`config.mk`:
```
export PLATFORM = ihp-sg13g2
export DESIGN_NAME = id_ex_stage
export DESIGN_NICKNAME = d
export VERILOG_FILES = /design/src/rtl/id_ex_pkg.sv /design/src/rtl/operand_bypass.sv /design/src/rtl/id_ex_stage.sv
export SDC_FILE = /design/constraint.sdc
export NUM_CORES = 1
export LEC_CHECK = 0
export ABC_AREA = 1
export BUFFER_PORTS_ARGS = -buffer_cell sg13g2_buf_2
export CORE_MARGIN = 24
export CORE_UTILIZATION = 36
export DETAILED_ROUTE_END_ITERATION = 10
export PLACE_DENSITY_LB_ADDON = 0.05
export SLEW_MARGIN = 20
export SYNTH_ARGS = -nofsm -noshare
export SYNTH_HDL_FRONTEND = slang
export SYNTH_SLANG_ARGS = --single-unit
```
`constraint.sdc`:
```
create_clock -name Clk -period 1.5 [get_ports Clk]
set_input_delay 0.075 -clock Clk [delete_from_list [all_inputs] [get_ports Clk]]
set_output_delay 0.075 -clock Clk [all_outputs]
set_load 0.005 [all_outputs]
```
`src/rtl/id_ex_pkg.sv`:
```
// Shared defaults and FSM encoding for the ID/EX pipeline register slice.
package id_ex_pkg;

  localparam int unsigned DEF_DATA_W     = 32;
  localparam int unsigned DEF_REG_ADDR_W = 5;
  localparam int unsigned DEF_CTRL_W     = 16;
  localparam int unsigned STALL_CNT_W    = 16;

  // Stage FSM encoding, kept as plain constants for compatibility with
  // existing code that compares against the raw state bits.
  typedef logic [0:0] state_t;
  localparam state_t ST_RUN   = 1'b0;
  localparam state_t ST_STALL = 1'b1;

endpackage

```
`src/rtl/operand_bypass.sv`:
```
// Register operand select: r0 reads as zero, otherwise a same-cycle
// write-back to the same register overrides the register-file read.
module operand_bypass
  import id_ex_pkg::*;
#(
  parameter int unsigned DATA_W     = DEF_DATA_W,
  parameter int unsigned REG_ADDR_W = DEF_REG_ADDR_W
) (
  input  logic [REG_ADDR_W-1:0] src_addr,
  input  logic [DATA_W-1:0]     rf_data,
  input  logic                  wb_we,
  input  logic [REG_ADDR_W-1:0] wb_addr,
  input  logic [DATA_W-1:0]     wb_data,
  output logic [DATA_W-1:0]     operand
);

  // r0 check comes first so a write-back aimed at r0 can never leak through.
  always_comb begin
    operand = rf_data;
    if (src_addr == '0) begin
      operand = '0;
    end else if (wb_we && (wb_addr == src_addr)) begin
      operand = wb_data;
    end
  end

endmodule

```
`src/rtl/id_ex_stage.sv`:
```
// ID/EX pipeline register with write-back bypass, load-use stall detection,
// flush handling and a saturating stall-cycle counter.
module id_ex_stage
  import id_ex_pkg::*;
#(
  parameter int unsigned DATA_W     = DEF_DATA_W,
  parameter int unsigned REG_ADDR_W = DEF_REG_ADDR_W,
  parameter int unsigned CTRL_W     = DEF_CTRL_W
) (
  input  logic                   Clk,
  input  logic                   Rst_n,
  input  logic                   InValid,
  input  logic [REG_ADDR_W-1:0]  RsAddr,
  input  logic [REG_ADDR_W-1:0]  RtAddr,
  input  logic [REG_ADDR_W-1:0]  RdAddr,
  input  logic [DATA_W-1:0]      ReadData1,
  input  logic [DATA_W-1:0]      ReadData2,
  input  logic [DATA_W-1:0]      Imm,
  input  logic [DATA_W-1:0]      PCPlus4,
  input  logic [CTRL_W-1:0]      Ctrl,
  input  logic                   MemRead,
  input  logic                   RegWrite,
  input  logic                   WBRegWrite,
  input  logic [REG_ADDR_W-1:0]  WBWriteRegister,
  input  logic [DATA_W-1:0]      WBWriteData,
  input  logic                   Flush,
  output logic                   StallID,
  output logic                   ExValid,
  output logic                   ExMemRead,
  output logic                   ExRegWrite,
  output logic [CTRL_W-1:0]      ExCtrl,
  output logic [REG_ADDR_W-1:0]  ExRsAddr,
  output logic [REG_ADDR_W-1:0]  ExRtAddr,
  output logic [REG_ADDR_W-1:0]  ExRd,
  output logic [DATA_W-1:0]      ExA,
  output logic [DATA_W-1:0]      ExB,
  output logic [DATA_W-1:0]      ExImm,
  output logic [DATA_W-1:0]      ExPCPlus4,
  output logic [STALL_CNT_W-1:0] StallCount
);

  logic [DATA_W-1:0]      op_a;
  logic [DATA_W-1:0]      op_b;
  logic                   hazard;
  logic                   load;
  state_t                 state;
  logic [STALL_CNT_W-1:0] stall_cnt;

  operand_bypass #(
    .DATA_W     (DATA_W),
    .REG_ADDR_W (REG_ADDR_W)
  ) u_bypass_a (
    .src_addr (RsAddr),
    .rf_data  (ReadData1),
    .wb_we    (WBRegWrite),
    .wb_addr  (WBWriteRegister),
    .wb_data  (WBWriteData),
    .operand  (op_a)
  );

  operand_bypass #(
    .DATA_W     (DATA_W),
    .REG_ADDR_W (REG_ADDR_W)
  ) u_bypass_b (
    .src_addr (RtAddr),
    .rf_data  (ReadData2),
    .wb_we    (WBRegWrite),
    .wb_addr  (WBWriteRegister),
    .wb_data  (WBWriteData),
    .operand  (op_b)
  );

  // Load-use detection against the instruction currently in EX. The state
  // term is redundant with ExValid (STALL always follows a bubble) but makes
  // the one-cycle stall guarantee explicit.
  always_comb begin
    hazard = (state == ST_RUN) && ExValid && ExMemRead && ExRegWrite &&
             (ExRd != '0) && InValid &&
             ((ExRd == RsAddr) || (ExRd == RtAddr));
    StallID = hazard && !Flush;
    load    = InValid && !Flush && !StallID;
  end

  // EX payload: load the decode slot on a normal edge, otherwise insert a
  // fully zeroed bubble.
  always_ff @(posedge Clk or negedge Rst_n) begin
    if (!Rst_n) begin
      ExValid    <= 1'b0;
      ExMemRead  <= 1'b0;
      ExRegWrite <= 1'b0;
      ExCtrl     <= '0;
      ExRsAddr   <= '0;
      ExRtAddr   <= '0;
      ExRd       <= '0;
      ExA        <= '0;
      ExB        <= '0;
      ExImm      <= '0;
      ExPCPlus4  <= '0;
    end else if (load) begin
      ExValid    <= 1'b1;
      ExMemRead  <= MemRead;
      ExRegWrite <= RegWrite;
      ExCtrl     <= Ctrl;
      ExRsAddr   <= RsAddr;
      ExRtAddr   <= RtAddr;
      ExRd       <= RdAddr;
      ExA        <= op_a;
      ExB        <= op_b;
      ExImm      <= Imm;
      ExPCPlus4  <= PCPlus4;
    end else begin
      ExValid    <= 1'b0;
      ExMemRead  <= 1'b0;
      ExRegWrite <= 1'b0;
      ExCtrl     <= '0;
      ExRsAddr   <= '0;
      ExRtAddr   <= '0;
      ExRd       <= '0;
      ExA        <= '0;
      ExB        <= '0;
      ExImm      <= '0;
      ExPCPlus4  <= '0;
    end
  end

  // RUN/STALL tracking: a stall edge enters STALL, which always exits next edge.
  always_ff @(posedge Clk or negedge Rst_n) begin
    if (!Rst_n) begin
      state <= ST_RUN;
    end else if ((state == ST_RUN) && StallID) begin
      state <= ST_STALL;
    end else begin
      state <= ST_RUN;
    end
  end

  // Saturating count of stall edges.
  always_ff @(posedge Clk or negedge Rst_n) begin
    if (!Rst_n) begin
      stall_cnt <= '0;
    end else if (StallID && (stall_cnt != '1)) begin
      stall_cnt <= stall_cnt + 1'b1;
    end
  end

  assign StallCount = stall_cnt;

endmodule

```
* After elaboration in Yosys (flattened, before gate mapping)
Index checks and enable logic that the tools add are counted.
** Storage, ports and cells
- Flip-flop bits (word level) :: 179
- Input port bits :: 203
- Output and inout port bits :: 179
- Word-level logic and storage cells :: 55
** Cells by class
- Add/subtract/negate cells :: 1
- Equality and inequality tests :: 5
- Multiplexer cells :: 16
- Bitwise gates (word level) :: 1
- Reduce and logical (&&, ||, !) cells :: 19
** Operators with widths (count)
- $mux W32 :: 8
- $eq A5 B5 Y1 :: 4
- $add A16 B1 Y16 const B :: 1
- $mux W16 :: 1
- $ne A16 B16 Y1 const B :: 1
- $mux W5 :: 3
- $logic_and A1 B1 Y1 :: 13
- $logic_not A5 Y1 :: 2
- $reduce_bool A5 Y1 :: 1
- $mux W1 :: 4
- $logic_not A1 Y1 :: 2
- $logic_or A1 B1 Y1 :: 1
- $not A1 Y1 :: 1

* Longest topological paths before layout
Gate-level depths: netlist of run 1.
- Depth after elaboration :: 11
- Gate-level depth with buffers :: 13
- Gate-level depth less buffers :: 11

* Hierarchy
From an unflattened synthesis of run 1, not the netlist that was laid out.
** Second synthesis, totals
- Cells, all modules :: 862
- Area, all modules :: 14589.6 µm²
** Modules (own cells, without submodules)
- id_ex_stage :: instances 1, cells each 476, area each 11476.0 µm²
- operand_bypass :: instances 2, cells each 193, area each 1556.8 µm²

* Least setup slack after synthesis of run 1
OpenSTA, ideal clock, no wires.
- Path kind :: register to register
- From :: reg stall_cnt[0], in the netlist StallCount[0]
- To :: reg stall_cnt[4], in the netlist StallCount[4]
- Setup time :: 0.119 ns
- Data arrival time :: 1.423 ns
- Path slack :: -0.042 ns
- Stages on the path, launching flop included :: 12
- Clock period less this slack :: 1.542 ns
- Cell sequence :: dfrbpq_1 > nand2_2 > nor3_2 > nand4_1 > nor3_2 > nand3_1 > nor3_2 > nand3_1 > buf_4 > buf_16 > nand3_1 > nand2_2
** Between the ends
- Word-level cells in the longest chain between the ends :: 2
** Ends and longest elaborated chain
- from (decl) :: line id_ex_stage.sv:47 : logic [STALL_CNT_W-1:0] stall_cnt;
- from (signal assigned) :: line id_ex_stage.sv:142 : stall_cnt <= stall_cnt + 1'b1;
- branches (longest 2 deep; another with $add A16 B1 Y16)
Parallel ways; which one is timed is not known.
A chain may end at the register's enable or synchronous reset.

* Worst setup path in the final report of run 1
- From :: reg stall_cnt[0], in the netlist StallCount[0]
- To :: reg stall_cnt[1], in the netlist StallCount[1]
Same word-level chain as after synthesis.

==> flow_summary_export.csv, run 1 <==
group,metric,value,unit
global_route,grt_max_degree,17,
place,gp_congestion,0.6137,
worst_setup_path,critPathSlowestCell,"dfrbpq_2",
yosys,avgSynthCellArea,19.76,um2
clock_network,clockBufferDepth,3,
place,portBuffers,381,
floorplanning,die_area,56380,um2
sta,maxSlewViolCount,0,
sta,fin_tns_setup,-85.30,ps
sta,hold_slack,89.78,ps
place,place_ws,-89.66,ps
sta,worst_pin_slew,235.8,ps
global_route,grt_usage,9.935,%
worst_hold_path,hold_path.class,"in2async",
power,intPower,10.50,mW
place,place_inst,1115,
sta,finalSetupViolCount,8,
clock_network,cts_made_buffers,49,
floorplanning,n_tap_cell,0,
worst_setup_path,cp_max_fo,8,
drt,drt-initial-drc-count,374,
sta,finalCriticalPeriod,1516,ps
drt,vias_per_cell,5.093,
layout,layout-drive-gt1-share,37.69,%
worst_setup_path,critical_path_class,"reg2reg",
worst_setup_path,crit_cells,12,
layout,fillers,1697,
power,switching_power,1.979,mW
worst_setup_path,crit_top_cell,"nand2_2",
drt,avgRoutedWirePerCell,31.25,um
worst_setup_path,worstRegToRegCells,12,
layout,nets,1577,
clock_network,clockRootBuffer,"buf_8",
drt,ant_nets,0,
worst_setup_path,crit_start,"StallCount[0]",
worst_setup_path,rr_startpoint,"StallCount[0]",
yosys,synth_cell_type_count,21,
worst_setup_path,cp-end-kind,"flip-flop",
power,power_density,565.4,nW/um2
layout,seqCellArea,8784,um2
power,irDropWorstVdd,8.060,mV
worst_setup_path,critPathTopFamily,"simple AND/OR/NAND/NOR gates",
layout,syn2layout_area_growth,70.87,%
sta,slew_headroom,90.60,%
layout,multi_input_area,3781,um2
global_route,grt_overflow_total,0,
layout,n_antenna_cell,0,
floorplanning,start_util,36.88,%
clock_network,cts_tree,"done",
clock_network,htree_levels,5,
worst_setup_path,critPathLaunchType,"flip-flop",
yosys,ys_seq_elements,179,
sta,rsz0062_at_grt,"true",
layout,layout_common_cells,"buf_2 (406), dlygate4sd3_1 (193), dfrbpq_1 (171)",
clock_network,insertion_delay,370,ps
layout,layout_commonest_cell,"buf_2",
worst_setup_path,max_stage_delay,190,ps
worst_setup_path,worstPathRequired,1750,ps
sta,fin_ws,-16.30,ps
global_route,grt_antenna_before_repair,0,
layout,stdcell_count,1385,
power,power_frac_clock,37.9,%
run,max_cap_viol_count,0,
sta,fmax,0.6595,GHz
floorplanning,fp-row-count,49,
yosys,synth_area,12920,um2
clock_network,clk_pin_slew,30,ps
global_route,grt_first_pass_wirelength,60920,um
drt,vias,7054,
sta,fin_crit_sh,101.1,%
drt,drc,0,
power,pwr-share-seq,53.5,%
global_route,grt_pass1_vias,7566,
power,p_leak,1028,nW
floorplanning,die_y,237.4,um
floorplanning,pin_count,382,
worst_setup_path,path_buf_inv,2,
power,combPwrFrac,8.5,%
worst_setup_path,ff2ff_setup_slack,-20,ps
place,hpwlAfterDp,32330,um
yosys,syn_nets,857,
drt,dr.pass1.iters,6,
floorplanning,core_area,35030,um2
clock_network,clkSinkCount,179,
worst_setup_path,r2r_end,"StallCount[1]",
floorplanning,die_w,237.4,um
yosys,syn_inst,654,
outcome,status,"finished, violations left",
outcome,violations,"fanout limit, setup timing",
sta,hold_viol,0,
yosys,ys.warnings.count,1,
worst_setup_path,crit_chain,"nand2_2, nor3_2, nand4_1, buf_2, nor3_2, nand3_1, nor3_2, nand3_1, buf_4, nand2_2, nand2_2, nand2_2",
sta,drv_fanout,1,
sta,fin_worst_skew,6.828,ps
yosys,yosysSeqAreaShare,67.87,%
power,switching_share,15.85,%
worst_setup_path,worstPathArrival,1770,ps
drt,totalWireLength,43280,um
==> per-layer routing <==
layer | routed length, um | track usage, % | vias to the layer above
Metal2 | 22080 | 23.52 | 3251
Metal3 | 20050 | 16.57 | 113
Metal5 | 0 | 0 | -
Metal1 | - | - | 3690
Metal4 | 1150 | 0.3987 | 0
==> state kept, by name, summed over array words and instances (netlist names) <==
name,flops
ExPCPlus4,32
ExB,32
ExRegWrite,1
ExCtrl,16
ExMemRead,1
ExA,32
StallCount,16
state,1
ExRsAddr,5
ExValid,1
ExRtAddr,5
ExImm,32
ExRd,5
==> power groups by stage <==
stage / registers, mW / clock network, mW / logic (mW)
floorplan: 6.74 / 0 / 0.208
global placement: 6.73 / 0 / 0.719
detailed placement: 6.73 / 0 / 0.721
CTS: 6.68 / 4.79 / 1.04
global route: 6.69 / 5.01 / 1.15
finish: 6.68 / 4.73 / 1.07
==> worst max path at each step <==
stage | end | slack (ps)
6_report | StallCount[1] | -20
5_1_grt | StallCount[5] | -140
4_1_cts | ExB[14] | 9
3_5_place_dp | ExCtrl[12] | -90
3_3_place_gp | ExA[1] | -20
2_1_floorplan | StallCount[4] | -9
==> what timing repair did <==
action	in CTS	in global routing
hold buffers	193	0
endpoints found under the hold margin	161	0
setup endpoints to repair	70	143
setup buffers	0	15
pin swaps	0	6
gates resized for setup	7	61
==> layout make-up <==
class	count	share of cell area [%]
sequential	179	39.78
inverter	29	0.7396
clock buffer	49	6.813
clock inverter	13	0.3205
multi-input combinational	412	17.13
timing repair buffer	703	35.22
==> stage by stage <==
step | util, % | power (mW) | instance area [um2]
after floorplan | - | 6.949 | 12930
after global placement | 48.48 | 7.451 | 16980
after detailed placement | 48.50 | 7.453 | 16990
after CTS | 62.03 | 12.51 | 21730
after global routing | 63.03 | 12.85 | 22080
final | 63.03 | 12.48 | 22080
==> Yosys cell counts <==
cell / number / area share (%)
a21oi_1: 4 / 0.28
a221oi_1: 6 / 0.67
a22oi_1: 1 / 0.084
buf_1: 31 / 1.7
buf_16: 1 / 0.35
buf_4: 2 / 0.22
dfrbpq_1: 179 / 68
inv_1: 29 / 1.2
nand2_1: 30 / 1.7
nand2_2: 12 / 1.0
nand2b_1: 66 / 4.6
nand3_1: 21 / 1.5
nand4_1: 4 / 0.34
nor2_1: 79 / 4.4
nor2b_1: 97 / 6.8
nor3_1: 6 / 0.42
nor3_2: 3 / 0.38
nor4_1: 2 / 0.17
o21ai_1: 69 / 4.8
xnor2_1: 8 / 0.90
xor2_1: 4 / 0.45
==> cell families after synthesis <==
group | after synthesis | share of synthesized area (%)
buffers and inverters | 63 | 3.539
XOR/XNOR | 12 | 1.348
AO/OA/AOI/OAI | 80 | 5.884
flip-flops | 179 | 67.87
AND/OR/NAND/NOR | 320 | 21.36
(Power assumes the default switching activity.)
==> run 2: changes to the inputs <==
--- a/config.mk
+++ b/config.mk
@@ -6,10 +6,10 @@
 export NUM_CORES = 1
 export LEC_CHECK = 0
 export ABC_AREA = 1
-export BUFFER_PORTS_ARGS = -buffer_cell sg13g2_buf_2
 export CORE_MARGIN = 24
 export CORE_UTILIZATION = 36
 export DETAILED_ROUTE_END_ITERATION = 10
+export DONT_BUFFER_PORTS = 1
 export PLACE_DENSITY_LB_ADDON = 0.05
 export SLEW_MARGIN = 20
 export SYNTH_ARGS = -nofsm -noshare
==> constraint.sdc (replaced) <==
create_clock -name Clk -period 1.65 [get_ports Clk]
set_input_delay 0.0825 -clock Clk [delete_from_list [all_inputs] [get_ports Clk]]
set_output_delay 0.0825 -clock Clk [all_outputs]
set_load 0.005 [all_outputs]
==> flow_summary_export.csv, run 2 (synthesis gave the netlist of run 1 again) <==
group,metric,value,unit
outcome,status,"finished, violations left",
outcome,violations,"hold timing, fanout limit",
power,p_leak,1239,nW
power,pwr-share-seq,55.6,%
global_route,grt_usage,8.691,%
layout,nets,1149,
global_route,grt_overflow_total,0,
power,irDropWorstVdd,32.74,mV
layout,layout_commonest_cell,"dlygate4sd3_1",
worst_setup_path,ff2ff_setup_slack,140,ps
sta,finalCriticalPeriod,1568,ps
drt,dr.max_layer_used,"Metal5",
power,combPwrFrac,5.4,%
clock_network,clockBufferDepth,3,
drt,wl_metal4,968,um
layout,syn2layout_area_growth,40.16,%
drt,vias,5806,
sta,fin_worst_skew,5.714,ps
run,max_cap_viol_count,0,
drt,avgRoutedWirePerCell,40.98,um
drt,totalWireLength,39220,um
sta,fin_crit_sh,95.06,%
floorplanning,pin_count,382,
place,gp_congestion,0.6073,
layout,n_antenna_cell,0,
clock_network,htree_levels,5,
floorplanning,core_area,35030,um2
layout,multi_input_area,3694,um2
worst_setup_path,critPathLaunchType,"input pin",
clock_network,clockRootBuffer,"buf_8",
power,switching_power,1.667,mW
drt,wl_metal3,17630,um
worst_setup_path,rr_startpoint,"ExRd[0]",
worst_hold_path,hold_path.class,"in2async",
global_route,grt_max_degree,180,
place,portBuffers,0,
worst_setup_path,critical_path_class,"in2reg",
sta,finalSetupViolCount,0,
clock_network,clkSinkCount,179,
drt,vias_per_cell,6.067,
worst_setup_path,crit_start,"RtAddr[1]",
drt,ant_nets,0,
floorplanning,start_util,36.88,%
layout,fillers,1797,
clock_network,clk_pin_slew,30,ps
worst_setup_path,cp_max_fo,7,
floorplanning,n_tap_cell,0,
clock_network,insertion_delay,370,ps
layout,seqCellArea,8771,um2
power,power_density,607.6,nW/um2
worst_setup_path,worstPathRequired,1890,ps
worst_setup_path,endpoint,"ExB[21]",
sta,drv_fanout,2,
floorplanning,fp-row-count,49,
place,hpwlAfterDp,28330,um
worst_setup_path,worstRegToRegCells,12,
drt,drt-initial-drc-count,370,
sta,fmax,0.6376,GHz
global_route,grt_first_pass_wirelength,52040,um
power,power_frac_clock,39.0,%
sta,maxSlewViolCount,0,
drt,wl_metal2,20610,um
sta,hold_viol,124,
global_route,grt_pass1_vias,5841,
power,intPower,9.335,mW
worst_setup_path,r2r_end,"ExPCPlus4[27]",
floorplanning,die_area,56380,um2
clock_network,cts_made_buffers,49,
layout,layout_common_cells,"dlygate4sd3_1 (195), dfrbpq_1 (178), nor2b_1 (97)",
worst_setup_path,cp-end-kind,"flip-flop",
sta,worst_pin_slew,220.7,ps
sta,hold_slack,-123.6,ps
drt,drc,0,
floorplanning,die_w,237.4,um
drt,dr.pass1.iters,5,
place,place_ws,96.15,ps
sta,fin_ws,81.50,ps
floorplanning,die_y,237.4,um
layout,layout-drive-gt1-share,8.568,%
worst_setup_path,worstPathArrival,1800,ps
clock_network,cts_tree,"done",
sta,slew_headroom,91.20,%
power,switching_share,15.15,%
global_route,grt_antenna_before_repair,0,
-- run 2: changes by cell type in the layout (fill, tap and decap cells not counted), moves of 2 or more --
cell,previous run,this run
dfrbpq_2,8,1
inv_2,3,1
buf_8,39,37
dlygate4sd3_1,193,195
inv_1,39,41
nand2_1,9,30
buf_1,86,64
nand2_2,33,12
buf_4,12,4
buf_2,406,7
dfrbpq_1,171,178
-- run 2: stage by stage --
stage	setup TNS (ps)	instance area [um2]	util (%)	std cells	total power, mW
3_3_place_gp	0	13250	37.82	695	6.433
6_report	0	18110	51.70	957	11.00
3_5_place_dp	0	13250	37.82	695	6.433
5_1_grt	-7.917	18110	51.70	957	11.33
4_1_cts	0	17320	49.45	910	10.97
2_1_floorplan	0	12920	-	654	6.317
-- run 2: routing by layer --
layer / up-vias / GRT usage [%]
Metal5: - / 0
Metal4: 2 / 0.1720
Metal3: 156 / 13.98
Metal2: 2813 / 21.41
Metal1: 2835 / -
-- run 2: final cells by class --
class	instances	area share, %
clock inverter	13	0.3907
timing repair buffer	275	21.59
multi-input combinational	412	20.40
clock buffer	49	8.306
sequential	179	48.43
inverter	29	0.8817
-- run 2: worst min path at each step --
stage / start / slack, ps / end
4_1_cts: WBWriteData[16] / -140 / ExA[16]
2_1_floorplan: Ctrl[0] / 170 / ExCtrl[0]
3_3_place_gp: PCPlus4[10] / 170 / ExPCPlus4[10]
5_1_grt: InValid / 0.4 / ExValid
3_5_place_dp: Imm[5] / 170 / ExImm[5]
6_report: Rst_n / -120 / ExA[31]
-- run 2: power by group through the flow --
stage,combinational (mW),sequential [mW],clock (mW)
after CTS,0.500,6.12,4.35
after floorplan,0.189,6.13,0
after global placement,0.256,6.18,0
after detailed placement,0.261,6.17,0
final,0.596,6.12,4.29
after global routing,0.641,6.13,4.56
-- run 2: critical path, cell delays in order --
cell	delay, ps
dlygate4sd3_1	380
inv_2	50
a221oi_1	160
nand4_1	200
buf_8	140
buf_4	90
buf_2	100
nand2b_1	50
o21ai_1	60
dlygate4sd3_1	400
nor2_1	80
-- run 2: repair_timing --
item	CTS	global route
endpoints found under the hold margin	217	94
setup buffers	0	4
hold buffers	153	44
gates resized for setup	1	5
endpoints found under the setup margin	1	63
pin swaps	0	4
==> run 3: changes to the inputs <==
--- a/config.mk
+++ b/config.mk
@@ -5,7 +5,6 @@
 export SDC_FILE = /design/constraint.sdc
 export NUM_CORES = 1
 export LEC_CHECK = 0
-export ABC_AREA = 1
 export CORE_MARGIN = 24
 export CORE_UTILIZATION = 36
 export DETAILED_ROUTE_END_ITERATION = 10
==> flow_summary_export.csv, run 3 <==
group,metric,value,unit
layout,nets,1190,
place,gp_congestion,0.6240,
place,hpwlAfterDp,29310,um
run,max_cap_viol_count,0,
yosys,synth_area,13170,um2
sta,hold_slack,-129.5,ps
place,place_inst,738,
worst_setup_path,worstPathRequired,1900,ps
worst_setup_path,cp_max_fo,8,
drt,wl_metal2,21440,um
global_route,grt_first_pass_wirelength,53520,um
drt,drt-initial-drc-count,455,
floorplanning,die_y,239.3,um
worst_setup_path,critical_path_class,"reg2reg",
yosys,synth_cell_type_count,24,
sta,slew_headroom,90.11,%
worst_setup_path,crit_chain,"xor2_1, nor3_1, a22oi_1, buf_2, o21ai_1, buf_8, a21oi_1, dlygate4sd3_1",
layout,layout_common_cells,"dlygate4sd3_1 (194), dfrbpq_1 (177), inv_1 (119)",
layout,stdcell_count,998,
yosys,synth_top_area_share,66.56,%
sta,drv_fanout,2,
sta,finalSetupViolCount,0,
drt,totalWireLength,39910,um
floorplanning,pin_count,382,
sta,worst_pin_slew,247.9,ps
power,p_leak,1234,nW
clock_network,clockBufferDepth,3,
layout,n_antenna_cell,0,
worst_setup_path,worstPathArrival,1760,ps
yosys,synth_common_cells,"dfrbpq_1 (179), inv_1 (106), nor2_1 (103), nand2_1 (70), nand2b_1 (68)",
yosys,synth_flop_cell,"dfrbpq_1",
yosys,syn_nets,910,
sta,fin_ws,137.2,ps
yosys,syn_inst,707,
global_route,grt_max_degree,180,
worst_setup_path,critPathLaunchType,"flip-flop",
global_route,grt_overflow_total,0,
sta,fmax,0.6610,GHz
place,portBuffers,0,
worst_setup_path,max_stage_delay,380,ps
yosys,synth.most_common_cell,"dfrbpq_1",
clock_network,clkSinkCount,179,
sta,fin_crit_sh,91.69,%
drt,vias,5698,
floorplanning,die_area,57260,um2
global_route,grt_antenna_before_repair,0,
outcome,status,"finished, violations left",
yosys,synth-compound-area-share,5.027,%
worst_hold_path,hold_path.class,"in2async",
yosys,yosysSeqAreaShare,66.56,%
drt,ant_nets,0,
sta,hold_viol,95,
sta,rsz0062_at_grt,"false",
drt,dr.max_layer_used,"Metal4",
drt,wl_metal4,504,um
worst_setup_path,critPathSlowestCell,"dlygate4sd3_1",
worst_setup_path,path_buf_inv,3,
yosys,ys_seq_elements,179,
worst_setup_path,rr_startpoint,"ExRd[1]",
place,place_ws,129.1,ps
power,power_density,603.5,nW/um2
yosys,synthXorXnorAreaFrac,3.526,%
drt,drc,0,
sta,fin_tns_setup,0,ps
yosys,ys.warnings.count,1,
floorplanning,n_tap_cell,0,
floorplanning,core_area,35380,um2
sta,fin_worst_skew,17.50,ps
global_route,grt_usage,8.689,%
outcome,violations,"hold timing, fanout limit",
sta,finalCriticalPeriod,1513,ps
worst_setup_path,cp-end-kind,"flip-flop",
drt,vias_per_cell,5.709,
layout,layout-drive-gt1-share,7.214,%
layout,layout_commonest_cell,"dlygate4sd3_1",
yosys,avgSynthCellArea,18.63,um2
yosys,yosys.area.top_type,"dfrbpq_1",
clock_network,insertion_delay,370,ps
worst_setup_path,critPathTopFamily,"buffers and inverters",
sta,maxSlewViolCount,0,
clock_network,clk_pin_slew,30,ps
clock_network,cts_tree,"done",
power,irDropWorstVdd,9.992,mV
yosys,synth-simple-area-share,17.31,%
drt,wl_metal3,17970,um
clock_network,htree_levels,5,
drt,avgRoutedWirePerCell,39.99,um
floorplanning,fp-row-count,49,
clock_network,clockRootBuffer,"buf_8",
worst_setup_path,crit_start,"ExRd[1]",
layout,syn2layout_area_growth,38.55,%
floorplanning,start_util,37.23,%
global_route,grt_pass1_vias,5854,
clock_network,cts_made_buffers,49,
yosys,synth_comb_area_leader,"simple AND/OR/NAND/NOR gates",
floorplanning,die_w,239.3,um
drt,dr.pass1.iters,4,
yosys,synthTopCellsByArea,"dfrbpq_1 (67%), nor2_1 (5.7%), nand2b_1 (4.7%), a21oi_1 (4.5%), inv_1 (4.4%)",
yosys,synth_mux_area_share,0.4132,%
run 3: cell types whose count changed after synthesis, moves of 16 or more:
cell     change
nor2b_1     -97
inv_1       +77
o21ai_1     -66
a21oi_1     +62
nand2_1     +40
nor2_1      +24
xor2_1      +22
buf_2       +20
buf_1       -18
nand3_1     -16
run 3: kinds of logic (layout without fill, tap and decap cells):
kind of cell    count (synthesis)  in the layout
flops                         179            179
simple gates                  277            277
buf+inv                       144            435
compound gates                 72             72
mux                             3              3
xor+xnor                       32             32
run 3: worst reg2reg max path, stage by stage, from the launching register on:
cell	delay (ps)
dfrbpq_1	240
xor2_1	130
nor3_1	130
a22oi_1	120
buf_2	120
o21ai_1	130
buf_8	120
a21oi_1	30
dlygate4sd3_1	380
run 3: what timing repair did:
| item | CTS | global route |
|---|---|---|
| setup buffers | 0 | 3 |
| hold buffers | 161 | 34 |
| endpoints found under the hold margin | 242 | 87 |
| endpoints found under the setup margin | 0 | 45 |
| resized for setup | 0 | 4 |
run 3: per-layer routing:
layer / GRT usage [%] / up-vias
Metal3: 14.36 / 99
Metal5: 0 / -
Metal1: - / 2875
Metal2: 21.07 / 2724
Metal4: 0 / 0
run 3: layout make-up:
type	instances	area, um2
multi-input combinational	384	3466
sequential	179	8773
fill	1875	17130
clock inverter	13	70.76
inverter	106	577.0
clock buffer	49	1504
timing repair buffer	267	3863
run 3: path summary, 6_finish.rpt:
path	endpoint	slack, ps	cells past startpoint
worst max register to register	ExA[31]	140	8
worst min register to register	StallCount[3]	300	1
worst min-delay path	ExImm[22]	-130	0
min in group Clk	ExRsAddr[3]	20	4
worst max-delay path	ExA[31]	140	8
max in group asynchronous	ExRsAddr[4]	1060	2
run 3: where the power goes:
part | switching, mW | total [mW] | internal [mW]
sequential | 0.0799 | 6.12 | 6.04
clock | 1.44 | 4.34 | 2.90
combinational | 0.209 | 0.562 | 0.353
total | 1.73 | 11.0 | 9.29
run 3: through the flow:
step	utilization, %	hold slack, ps	area [um2]	power, mW
finish	51.58	-129.5	18250	11.02
global route	51.58	65.93	18250	11.33
CTS	49.85	-205.4	17640	10.99
detailed placement	37.97	168.3	13430	6.388
global placement	37.92	167.9	13420	6.386
floorplan	-	166.3	13170	6.280
